`src/rtl/mult_pkg.sv`:
```
// Shared constants for the nibble-serial multiplier: nibble/product widths,
// FSM state encodings and the partial-product shift helper.
package mult_pkg;

  localparam int NIB_W = 4;
  localparam int PP_W  = 8;

  localparam logic [1:0] IDLE = 2'd0;
  localparam logic [1:0] RUN  = 2'd1;
  localparam logic [1:0] DONE = 2'd2;

  // Weight of the product of lhs nibble i and rhs nibble j.
  function automatic int nib_shift(input int i, input int j);
    return NIB_W * (i + j);
  endfunction

endpackage

```
`src/rtl/nibble_lut4x4.sv`:
```
// Combinational 4x4 -> 8 multiplier as a 256-entry table indexed by {a, b}.
module nibble_lut4x4
  import mult_pkg::*;
(
  input  logic [NIB_W-1:0] a,
  input  logic [NIB_W-1:0] b,
  output logic [PP_W-1:0]  p
);

  logic [PP_W-1:0] rom [256];

  for (genvar k = 0; k < 256; k++) begin : g_rom
    assign rom[k] = PP_W'((k / 16) * (k % 16));
  end

  assign p = rom[{a, b}];

endmodule

```
`src/rtl/mult_seq_nibble.sv`:
```
// Sequential WIDTH x WIDTH unsigned multiplier, one nibble pair per cycle.
// Optional MULT_SEQ_ZERO_SKIP_EN: zero operands skip straight to DONE.
module mult_seq_nibble
  import mult_pkg::*;
#(
  parameter int WIDTH = 8
) (
  input  logic               clk,
  input  logic               reset,
  input  logic               io_in_valid,
  output logic               io_in_ready,
  input  logic [WIDTH-1:0]   io_in_lhs,
  input  logic [WIDTH-1:0]   io_in_rhs,
  output logic               io_out_valid,
  input  logic               io_out_ready,
  output logic [2*WIDTH-1:0] io_out_data
);

  localparam int NIB   = WIDTH / 4;
  localparam int NPP   = NIB * NIB;
  localparam int IDX_W = (NPP > 1) ? $clog2(NPP) : 1;
  localparam int ACC_W = 2 * WIDTH;

  logic [1:0]       state;
  logic [IDX_W-1:0] idx;
  logic [WIDTH-1:0] lhs_q;
  logic [WIDTH-1:0] rhs_q;
  logic [ACC_W-1:0] acc;

  int               i_idx;
  int               j_idx;
  logic [NIB_W-1:0] lhs_nib;
  logic [NIB_W-1:0] rhs_nib;
  logic [PP_W-1:0]  pp;
  logic [ACC_W-1:0] addend;
  logic             accept;
  logic             last_pp;

  assign io_in_ready  = (state == IDLE);
  assign io_out_valid = (state == DONE);
  assign io_out_data  = acc;
  assign accept       = io_in_valid && io_in_ready;
  assign last_pp      = (idx == IDX_W'(NPP - 1));

  // idx walks rhs nibbles fastest, lhs nibbles slowest.
  always_comb begin
    i_idx   = int'(idx) / NIB;
    j_idx   = int'(idx) % NIB;
    lhs_nib = NIB_W'(lhs_q >> (NIB_W * i_idx));
    rhs_nib = NIB_W'(rhs_q >> (NIB_W * j_idx));
    addend  = ACC_W'(pp) << nib_shift(i_idx, j_idx);
  end

  nibble_lut4x4 u_lut (
    .a (lhs_nib),
    .b (rhs_nib),
    .p (pp)
  );

  always_ff @(posedge clk) begin
    if (reset) begin
      state <= IDLE;
      idx   <= '0;
      acc   <= '0;
      lhs_q <= '0;
      rhs_q <= '0;
    end else begin
      case (state)
        IDLE: begin
          if (accept) begin
            lhs_q <= io_in_lhs;
            rhs_q <= io_in_rhs;
            acc   <= '0;
            idx   <= '0;
`ifdef MULT_SEQ_ZERO_SKIP_EN
            if ((io_in_lhs == '0) || (io_in_rhs == '0)) begin
              state <= DONE;
            end else begin
              state <= RUN;
            end
`else
            state <= RUN;
`endif
          end
        end
        RUN: begin
          acc <= acc + addend;
          if (last_pp) begin
            idx   <= '0;
            state <= DONE;
          end else begin
            idx <= idx + 1'b1;
          end
        end
        DONE: begin
          if (io_out_ready) begin
            state <= IDLE;
          end
        end
        default: state <= IDLE;
      endcase
    end
  end

endmodule

```
`config.mk`:
```
export PLATFORM = ihp-sg13g2
export DESIGN_NAME = mult_seq_nibble
export DESIGN_NICKNAME = d
export VERILOG_FILES = /design/src/rtl/mult_pkg.sv /design/src/rtl/nibble_lut4x4.sv /design/src/rtl/mult_seq_nibble.sv
export SDC_FILE = /design/constraint.sdc
export NUM_CORES = 1
export LEC_CHECK = 0
export BUFFER_PORTS_ARGS = -buffer_cell sg13g2_buf_2
export CORE_MARGIN = 22
export CORE_UTILIZATION = 60
export CTS_BUF_LIST = sg13g2_buf_8 sg13g2_buf_16
export CTS_CLUSTER_DIAMETER = 100
export CTS_CLUSTER_SIZE = 7
export DETAILED_ROUTE_END_ITERATION = 12
export PLACE_DENSITY = 0.78
export SYNTH_ARGS = -nofsm -noshare
export SYNTH_HDL_FRONTEND = slang
export SYNTH_SLANG_ARGS = --single-unit
```
`constraint.sdc`:
```
create_clock -name clk -period 3.68 [get_ports clk]
set_clock_uncertainty 0.2 [all_clocks]
set_input_delay 0.184 -clock clk [delete_from_list [all_inputs] [get_ports clk]]
set_output_delay 0.184 -clock clk [all_outputs]
set_load 0.005 [all_outputs]
```
==> results.md, run 1 <==
Global routing:
- The number of global-route vias before repair was 4620.
- The largest net degree at the start of global routing is 9.
- The total routing resource utilization after global routing is 9.699%.
- The first-pass GRT wire length is 27810 um.
- The residual overflow from global routing is 0.
- The number of antenna violations at the first check in global routing is 0.

Clock tree:
- For the worst-skew pair, the clock arrives at the later sink with an insertion delay of 0.17 ns.
- The clock-pin slew on the worst setup and hold paths is 0.03 ns.
- The maximum level of the CTS H-tree is 3.
- For this design, the sink count on the clock tree is 36.
- The CTS buffer count is 9.
- The clock tree root buffer cell is sg13g2_buf_8.
- The clock tree buffer depth is 2.
- TritonCTS built the clock tree.

STA:
- The max-slew violation count is 0.
- The max-fanout violation count is 0.
- The total setup violations reported at the end of the flow is 0.
- The time the worst path needs with I/O delays and setup is 3.560 ns.
- For the pin with the worst max-slew slack, the measured transition is 0.4987 ns.
- The relative slew slack is 80.11%.
- Once routing completed, OpenROAD measured the worst setup slack at 0.1202 ns.
- The final hold violation count was 0.
- The achievable frequency is 280.9 MHz.
- Of the available clock period, the critical path in the final layout requires 96.73%.

Logic synthesis:
- The share of the Yosys chip area taken by registers is 23.44%.
- The post-synthesis cell type with the largest combined area is sg13g2_dfrbpq_1.
- The cell with the most instances after synthesis is sg13g2_nand2_1.
- The predominant post-synthesis flop cell is sg13g2_dfrbpq_1.
- The synthesis-stage register bit count is 36.
- Yosys attributes the largest share of cell area to sg13g2_dfrbpq_1, sg13g2_a21oi_1, sg13g2_nand2_1.
- For this run, the number of Yosys warnings is 1.
- The area share of the largest cell type after synthesis is 23.44%.
- By count the netlist is led by sg13g2_nand2_1, sg13g2_a21oi_1, sg13g2_o21ai_1.
- The cell count after synthesis is 616.
- The synthesized netlist contains 35 unique library cells.
- The cell area that synthesis handed to floorplanning was 0.007524 mm2.
- A synthesized cell averages 12.21 um2.

Route:
- The total wire length is 17330 um.
- The via-per-instance ratio is 6.733.
- The first detailed-routing pass took 5 iterations.
- The first routing iteration left 442 violations.
- The detail route stage leaves a number of antenna-violating nets equal to 0.
- Dividing the detail-routed wire length by the instance count gives 23.70 um.
- The number of vias after detailed routing is 4922.
- The post-detailed-route DRC marker count is 0.

Critical path:
- The origin of the worst setup path is idx[0]$_SDFFE_PP0P_.
- The signal on the critical path passes through buf_2 -> mux2_2 -> buf_2 -> nand2_1 -> nand2_2 -> a221oi_1 -> nor4_2 -> a221oi_1 -> or2_1 -> nand4_1 -> a221oi_1 -> buf_2 -> and4_1 -> nor4_1 -> o21ai_1 -> a22oi_1 -> nor4_2 -> mux2_1 -> a21oi_2.
- The launch instance of the worst register-to-register path is idx[0]$_SDFFE_PP0P_.
- The number of logic stages on the critical path including buffering is 19.
- In this design, the stage delay of the slowest critical-path cell is 0.24 ns.
- The endpoint identified for the worst register-to-register timing path is io_out_data[15]$_SDFFE_PP0P_.
- Data on the critical path arrives at its endpoint at 3.40 ns.
- Following the worst setup path forward leads to its endpoint at io_out_data[15]$_SDFFE_PP0P_.
- The critical path is of the flop to flop type.
- The slowest library cell on the worst path is sg13g2_dfrbpq_1.
- STA classifies the critical path endpoint as a flop.
- Among cell families on the critical path, the largest total delay comes from simple AND/OR/NAND/NOR gates.
- The register-to-register path setup slack is 0.12 ns.
- For the worst flop-to-flop path, the logic depth is 19.
- The worst setup path is launched from a flop.
- The highest net fanout along the worst path is 8.
- The critical path contains buffers and inverters numbering 3 combined.
- The data required time at the worst endpoint is 3.52 ns.

Power and ir drop:
- The overall power consumption is 1.054 mW.
- Summed over all nets, the switching power comes to 0.2454 mW.
- Internal power comes to 0.8080 mW.
- In this run the power density over the cells is 123.8 mW/mm2.
- The power share of the combinational group is 19.2%.
- The maximum vdd ir drop is 1.850 mV.
- Net switching is 23.29% of the power.
- The cell leakage power is 279.1 nW.
- The clock share of power is 27.9%.
- The share of total power dissipated in sequential elements is 52.9%.

Final layout:
- The number of fill cells in the layout is 629.
- Of the cells placed in the final design, the portion with a size suffix greater than 1 is 11.08%.
- The signed area change from the synthesized netlist to the final layout is 13.12%.
- The combined area of the multi-input logic cells is 0.005019 mm2.
- The sequential cells in the finished layout cover a total of 0.001764 mm2.
- The antenna diode instance count is 0.
- The finished layout holds 731 standard cells, fillers aside.
- The final layout contains 749 nets.

Die:
- Pin placement for this block handled 38 I/O pins.
- The count of inserted tapcells is 0.
- The die covers 0.02433 mm2.
- Row generation in the floorplan step produced 29 rows.
- Measured along the y axis, the die boundary spans 156.0 um.
- The die outline width is 156.0 um.
- The starting density of the core is 61.37%.
- The core region is 0.01226 mm2.

Run:
- The reported max-cap violation count is 0.

Place:
- The cell total after placement is 690.
- The routability-driven placement congestion ratio is 0.5486.
- The number of buffers added on ports is 37.
- The half-perimeter wire length of the detailed placement result is 13110 um.
- The worst-case setup slack after placement is 0.01720 ns.

Hold path:
- The worst hold path class is primary input to flop.

Status:
- The run finished with clean final reports.
placed cells by master (no fill, tap or decap), drive strengths merged, types with 10 or more instances in the layout:
master,n
a221oi,24
nand3,32
o21ai,53
nand2b,13
inv,19
nand4,12
dfrbpq,36
a21o,14
dlygate4sd3,17
nor3,19
tiehi,36
and2,23
or2,12
a21oi,79
nor2,51
xnor2,10
nand2,78
nor2b,18
buf,116
a22oi,20
nor4,11
mux2,13
worst register-to-register path, stage by stage (launching register included):
cell,delay [ns]
sg13g2_dfrbpq_1,0.24
sg13g2_buf_2,0.15
sg13g2_mux2_2,0.24
sg13g2_buf_2,0.14
sg13g2_nand2_1,0.12
sg13g2_nand2_2,0.08
sg13g2_a221oi_1,0.19
sg13g2_nor4_2,0.10
sg13g2_a221oi_1,0.23
sg13g2_or2_1,0.12
sg13g2_nand4_1,0.17
sg13g2_a221oi_1,0.19
sg13g2_buf_2,0.14
sg13g2_and4_1,0.22
sg13g2_nor4_1,0.08
sg13g2_o21ai_1,0.23
sg13g2_a22oi_1,0.16
sg13g2_nor4_2,0.17
sg13g2_mux2_1,0.20
sg13g2_a21oi_2,0.06
through the flow:
step	hold WS (ns)	util, %	TNS [ns]	instance area, um2
3_3_place_gp	0.1086	64.26	0	7878
2_1_floorplan	0.08662	-	0	7778
3_5_place_dp	0.1160	64.26	0	7878
6_report	0.02096	69.42	0	8511
5_1_grt	0.008250	69.42	-0.2395	8511
4_1_cts	0.005750	68.51	0	8399
kinds of logic after synthesis:
group	count (synthesis)	share of synthesized area (%)
simple gates	287	33.62
buf+inv	72	10.06
compound gates	190	26.37
flops	36	23.44
xor+xnor	17	3.280
mux	13	3.135
other cells	1	0.09646
worst min-delay path by stage:
stage	start	end	slack, ns	depth (start not counted)
2_1_floorplan	lhs_q[4]$_SDFFE_PP0P_	lhs_q[4]$_SDFFE_PP0P_	0.09	2
3_3_place_gp	lhs_q[4]$_SDFFE_PP0P_	lhs_q[4]$_SDFFE_PP0P_	0.11	2
3_5_place_dp	lhs_q[7]$_SDFFE_PP0P_	lhs_q[7]$_SDFFE_PP0P_	0.12	2
4_1_cts	io_out_ready	state[1]$_SDFFE_PP0P_	0.006	3
5_1_grt	io_out_ready	state[1]$_SDFFE_PP0P_	0.008	3
6_report	io_out_ready	state[1]$_SDFFE_PP0P_	0.02	3
cell type report:
cell class	instances	share of cell area, %
Multi-Input combinational cell	507	58.96
Clock buffer	9	2.494
Clock inverter	4	0.2558
Sequential cell	36	20.72
Inverter	15	1.002
Tie cell	36	3.070
Timing Repair Buffer	124	13.49
per-layer routing:
layer / track usage (%) / vias to the layer above / routed length (um)
Metal4: 0.5163 / 2 / 1489
Metal3: 15.44 / 280 / 7809
Metal1: - / 2411 / -
Metal2: 23.92 / 2229 / 8019
Metal5: 0 / - / 6
power groups by stage:
stage	registers, mW	clock network (mW)	logic [mW]
4_1_cts	0.557	0.300	0.194
6_report	0.558	0.294	0.203
3_5_place_dp	0.562	0	0.182
3_3_place_gp	0.561	0	0.179
5_1_grt	0.559	0.317	0.221
2_1_floorplan	0.555	0	0.154
state kept, by name (all words and copies together) (netlist names):
| name | cells |
|---|---|
| state | 2 |
| rhs_q | 8 |
| lhs_q | 8 |
| io_out_data | 16 |
| idx | 2 |
what timing repair did:
action,4_1_cts,5_1_grt
resized for setup,0,7
pin swaps,1,7
hold buffers,17,0
endpoints found under the hold margin,16,0
setup buffers,1,10
setup endpoints to repair,1,5
Note: power is estimated with default switching activity, not from simulation.
==> inputs of run 2 (changes only) <==
SYNTH_HIERARCHICAL = 1   (was unset)
==> run 2 against run 1 <==
Fmax increased by 0.72%. Largest power group unchanged. Cell count decreased by 2.1%. Synthesized cell count decreased by 12%. Clock power about the same. Design area decreased by 0.49%. Via count decreased by 7.2%. Hold slack improved by 0.023 ns. Global-route usage decreased by 0.77 points. Highest routed layer unchanged. Count of clock-buffer cells in the layout unchanged. Combinational power increased by 10%.
==> results.md, run 2 <==
Final layout:
- The number of nets in the layout is 734.
- After filler insertion, the fill cell instance count of the layout stands at 532.
- The flip-flop count of the largest register after layout is 16.
- Relative to the synthesized area, the layout overhead comes to 21.88%.
- The commonest non-fill, non-tap cell in the layout is sg13g2_buf_1.
- The finished layout holds 716 standard cells, fillers aside.
- The footprint of the flip-flops and latches is 0.001767 mm2.
- Leaving out fill and tap cells, the most frequent cells in the layout are sg13g2_buf_1, sg13g2_nand2_1, sg13g2_a21oi_1.
- The repair_antennas step left the layout with diodes totalling 0.
- The post-layout utilization of the core is 74.43%.
- In the final layout, the multi-input gates occupy 0.004471 mm2.
- The fraction of layout cells with a size suffix above 1 is 14.53%.

Run:
- Across the run, the number of max-cap violations was 0.

Die:
- The area of the core is 0.01138 mm2.
- From bottom edge to top edge, the die measures 151.6 um.
- The count of inserted tapcells is 0.
- The floorplan die area is 0.02299 mm2.
- The number of I/O pins is 38.
- For this configuration, the core starts out at a cell density of 61.07%.
- The floorplan has 28 rows.
- The die outline width is 151.6 um.

Logic synthesis:
- In this run, synthesis produced a sequential element count of 36.
- The cell with the most instances after synthesis is sg13g2_nand2_1.
- Sequential cells were found to cover 25.38% of the synthesized design area.
- The area share of the largest cell type after synthesis is 25.38%.
- Dividing the synthesized area by the synthesized cell count gives 12.77 um2.
- For this run, the number of Yosys warnings is 4.
- Ranked by instance count, the synthesized netlist is headed by sg13g2_nand2_1, sg13g2_a21oi_1, sg13g2_o21ai_1.
- By area the synthesized netlist is led by sg13g2_dfrbpq_1, sg13g2_a21oi_1, sg13g2_nand2_1.
- After synthesis, the netlist uses 38 different library cells.
- Among all flip-flop cells after synthesis, the most frequent one is sg13g2_dfrbpq_1.
- Summing every instance area after synthesis gives 0.006949 mm2.
- Synthesis handed over a netlist of 544 instances.
- sg13g2_dfrbpq_1 takes more of the synthesized area than any other cell.

Power and ir drop:
- The power share of the combinational group is 20.9%.
- Overall power consumption after layout is estimated at 1.073 mW.
- The cell leakage power is 234.3 nW.
- The total internal power is 0.8259 mW.
- The maximum vdd ir drop is 1.802 mV.
- In this run the power density over the cells is 126.7 mW/mm2.
- The clock share of power is 27.6%.
- Of the total power, the share spent switching nets is 23.02%.
- The sequential group share of total power is 51.5%.
- The switching power total is 0.2470 mW.

Global routing:
- Entering global routing, the biggest net connects 9 pins.
- The number of antenna violations at the first check in global routing is 0.
- The residual overflow from global routing is 0.
- The number of global-route vias before repair came to 4159.
- The first-pass GRT wire length is 24670 um.
- Global routing used 8.928% of the available tracks across all layers.

Critical path:
- The data required time at the worst endpoint is 3.50 ns.
- The delay contributed by the slowest stage of the critical path is 0.27 ns.
- The kind of launch point of the worst setup path is a flop.
- The critical path is of the flop to flop type.
- Data on the critical path arrives at its endpoint at 3.36 ns.
- The worst setup path is captured at a flop.
- In this run the worst path has a maximum fanout of 8.
- The library cell appearing most often on the critical path is sg13g2_o21ai_1.
- The slowest library cell on the worst path is sg13g2_mux2_2.
- Traced cell by cell, the critical path runs through mux2_2 -> buf_8 -> buf_2 -> nand2b_2 -> o21ai_1 -> a221oi_1 -> a21o_1 -> nand4_1 -> a22oi_1 -> buf_2 -> nand2_1 -> o21ai_1 -> a22oi_1 -> buf_1 -> nor3_1 -> a22oi_1 -> nand4_1 -> o21ai_1 -> nand2_2 -> o21ai_1 -> a221oi_1 -> buf_1 -> or3_1 -> a221oi_1.

Hold path:
- The path class of the tightest hold or removal check is primary input to flop.

STA:
- At the pin with the least slew margin, the transition time is 0.3017 ns.
- The final hold violation count came to 0.
- Headroom to the max-slew limit came out at 87.97%.
- The total setup violations reported at the end of the flow is 0.
- The worst hold slack after final layout is 0.04424 ns.
- The max-slew violation count came to 0.
- The worst path meets setup with 0.1458 ns of slack.
- The achievable frequency is 282.9 MHz.
- The max-fanout violation count was 0.
- Setup repair after global routing could not meet its margin everywhere.
- The share of the clock period used by the worst path after layout is 96.04%.
- The smallest clock period supported by the final layout is computed as 3.534 ns.

Clock tree:
- After clock tree synthesis, the clock-pin slew on the worst setup and hold paths is 0.03 ns.
- The cell sitting at the root of the clock tree is a sg13g2_buf_8.
- The maximum level of the CTS H-tree is 3.
- TritonCTS built the clock tree.
- The number of sinks on the clock net is 36.
- The CTS buffer count is 9.
- The clock tree buffer depth is 2.
- The insertion delay of the later-clocked pin in the worst-skew pair is 0.17 ns.

Route:
- The total wire length is 15890 um.
- The number of routed nets with antenna violations is 0.
- After detailed routing, the average wire length per cell comes to 22.20 um.
- After detailed routing, the number of remaining DRC violations is 0.
- The via-per-instance ratio is 6.380.
- The initial DRC count is 438.
- The number of vias after detailed routing is 4568.
- The iteration count of the initial detailed-routing pass is 4.

Place:
- The half-perimeter wire length of the detailed placement result is 11680 um.
- The routability-driven placement congestion ratio is 0.5214.
- The worst-case setup slack after placement is -0.04769 ns.
- After detailed placement, the design holds a cell count of 649.
- The number of buffers added on ports is 37.

Status:
- The flow ran to the end, and the final reports show no timing, DRC or antenna violations.
-- run 2: cell count changes in the layout (fill, tap and decap cells not counted), sizes merged, moves of 4 or more --
cell and change:
a21oi -19, a221oi -11, a22oi +8, and2 -14, and4 -5, buf +41
inv +7, mux2 +6, nand2 -10, nand3 -12, nor3 -4, xnor2 +4
-- run 2: cell families after synthesis --
group | count (synthesis) | share of synthesized area [%]
mux | 19 | 4.962
compound gates | 169 | 24.66
simple gates | 233 | 29.30
other cells | 1 | 0.1045
buf+inv | 65 | 11.20
xor+xnor | 21 | 4.387
flops | 36 | 25.38
-- run 2: path summary, 6_finish.rpt --
| kind | start | to | slack, ns | depth (start not counted) |
|---|---|---|---|---|
| worst max-delay path | idx[0]$_SDFFE_PP0P_ | io_out_data[13]$_SDFFE_PP0P_ | 0.15 | 24 |
| worst min-delay path | io_out_ready | state[1]$_SDFFE_PP0P_ | 0.04 | 4 |
| worst max register to register | idx[0]$_SDFFE_PP0P_ | io_out_data[13]$_SDFFE_PP0P_ | 0.15 | 24 |
| worst min register to register | lhs_q[0]$_SDFFE_PP0P_ | lhs_q[0]$_SDFFE_PP0P_ | 0.10 | 2 |
-- run 2: power by group through the flow --
stage / sequential (mW) / clock [mW] / combinational, mW
5_1_grt: 0.554 / 0.318 / 0.243
2_1_floorplan: 0.554 / 0 / 0.157
6_report: 0.553 / 0.296 / 0.224
3_5_place_dp: 0.557 / 0 / 0.185
4_1_cts: 0.553 / 0.299 / 0.198
3_3_place_gp: 0.557 / 0 / 0.180
-- run 2: final cells by class --
class                           count  area share [%]
Clock inverter                      4          0.2571
Clock buffer                        9           2.506
Tie cell                           36           3.085
Timing Repair Buffer              167           18.98
Sequential cell                    36           20.87
Multi-Input combinational cell    442           52.78
Inverter                           22           1.521
-- run 2: repair_timing --
| action | 4_1_cts | 5_1_grt |
|---|---|---|
| hold endpoints to repair | 17 | 0 |
| resized for setup | 1 | 44 |
| setup endpoints to repair | 3 | 4 |
| hold buffers | 19 | 0 |
| pin swaps | 2 | 28 |
| setup buffers | 4 | 31 |
-- run 2: critical path, delay by kind of cell (launching register included) --
family	cells	cell delay (ns)
multiplexers	1	0.27
AO/OA/AOI/OAI	11	1.50
buffers and inverters	5	0.53
AND/OR/NAND/NOR	7	0.67
flip-flops	1	0.21
-- run 2: routing by layer --
metal	track usage, %	routed length (um)
Metal2	22.61	7834
Metal3	13.84	6862
Metal4	0.3762	1126
Metal5	0	71
-- run 2: stage by stage --
stage / TNS, ns / instance area, um2
2_1_floorplan: 0 / 7203
3_3_place_gp: 0 / 7472
3_5_place_dp: -0.1010 / 7472
4_1_cts: 0 / 8058
5_1_grt: -0.1514 / 8470
6_report: 0 / 8470
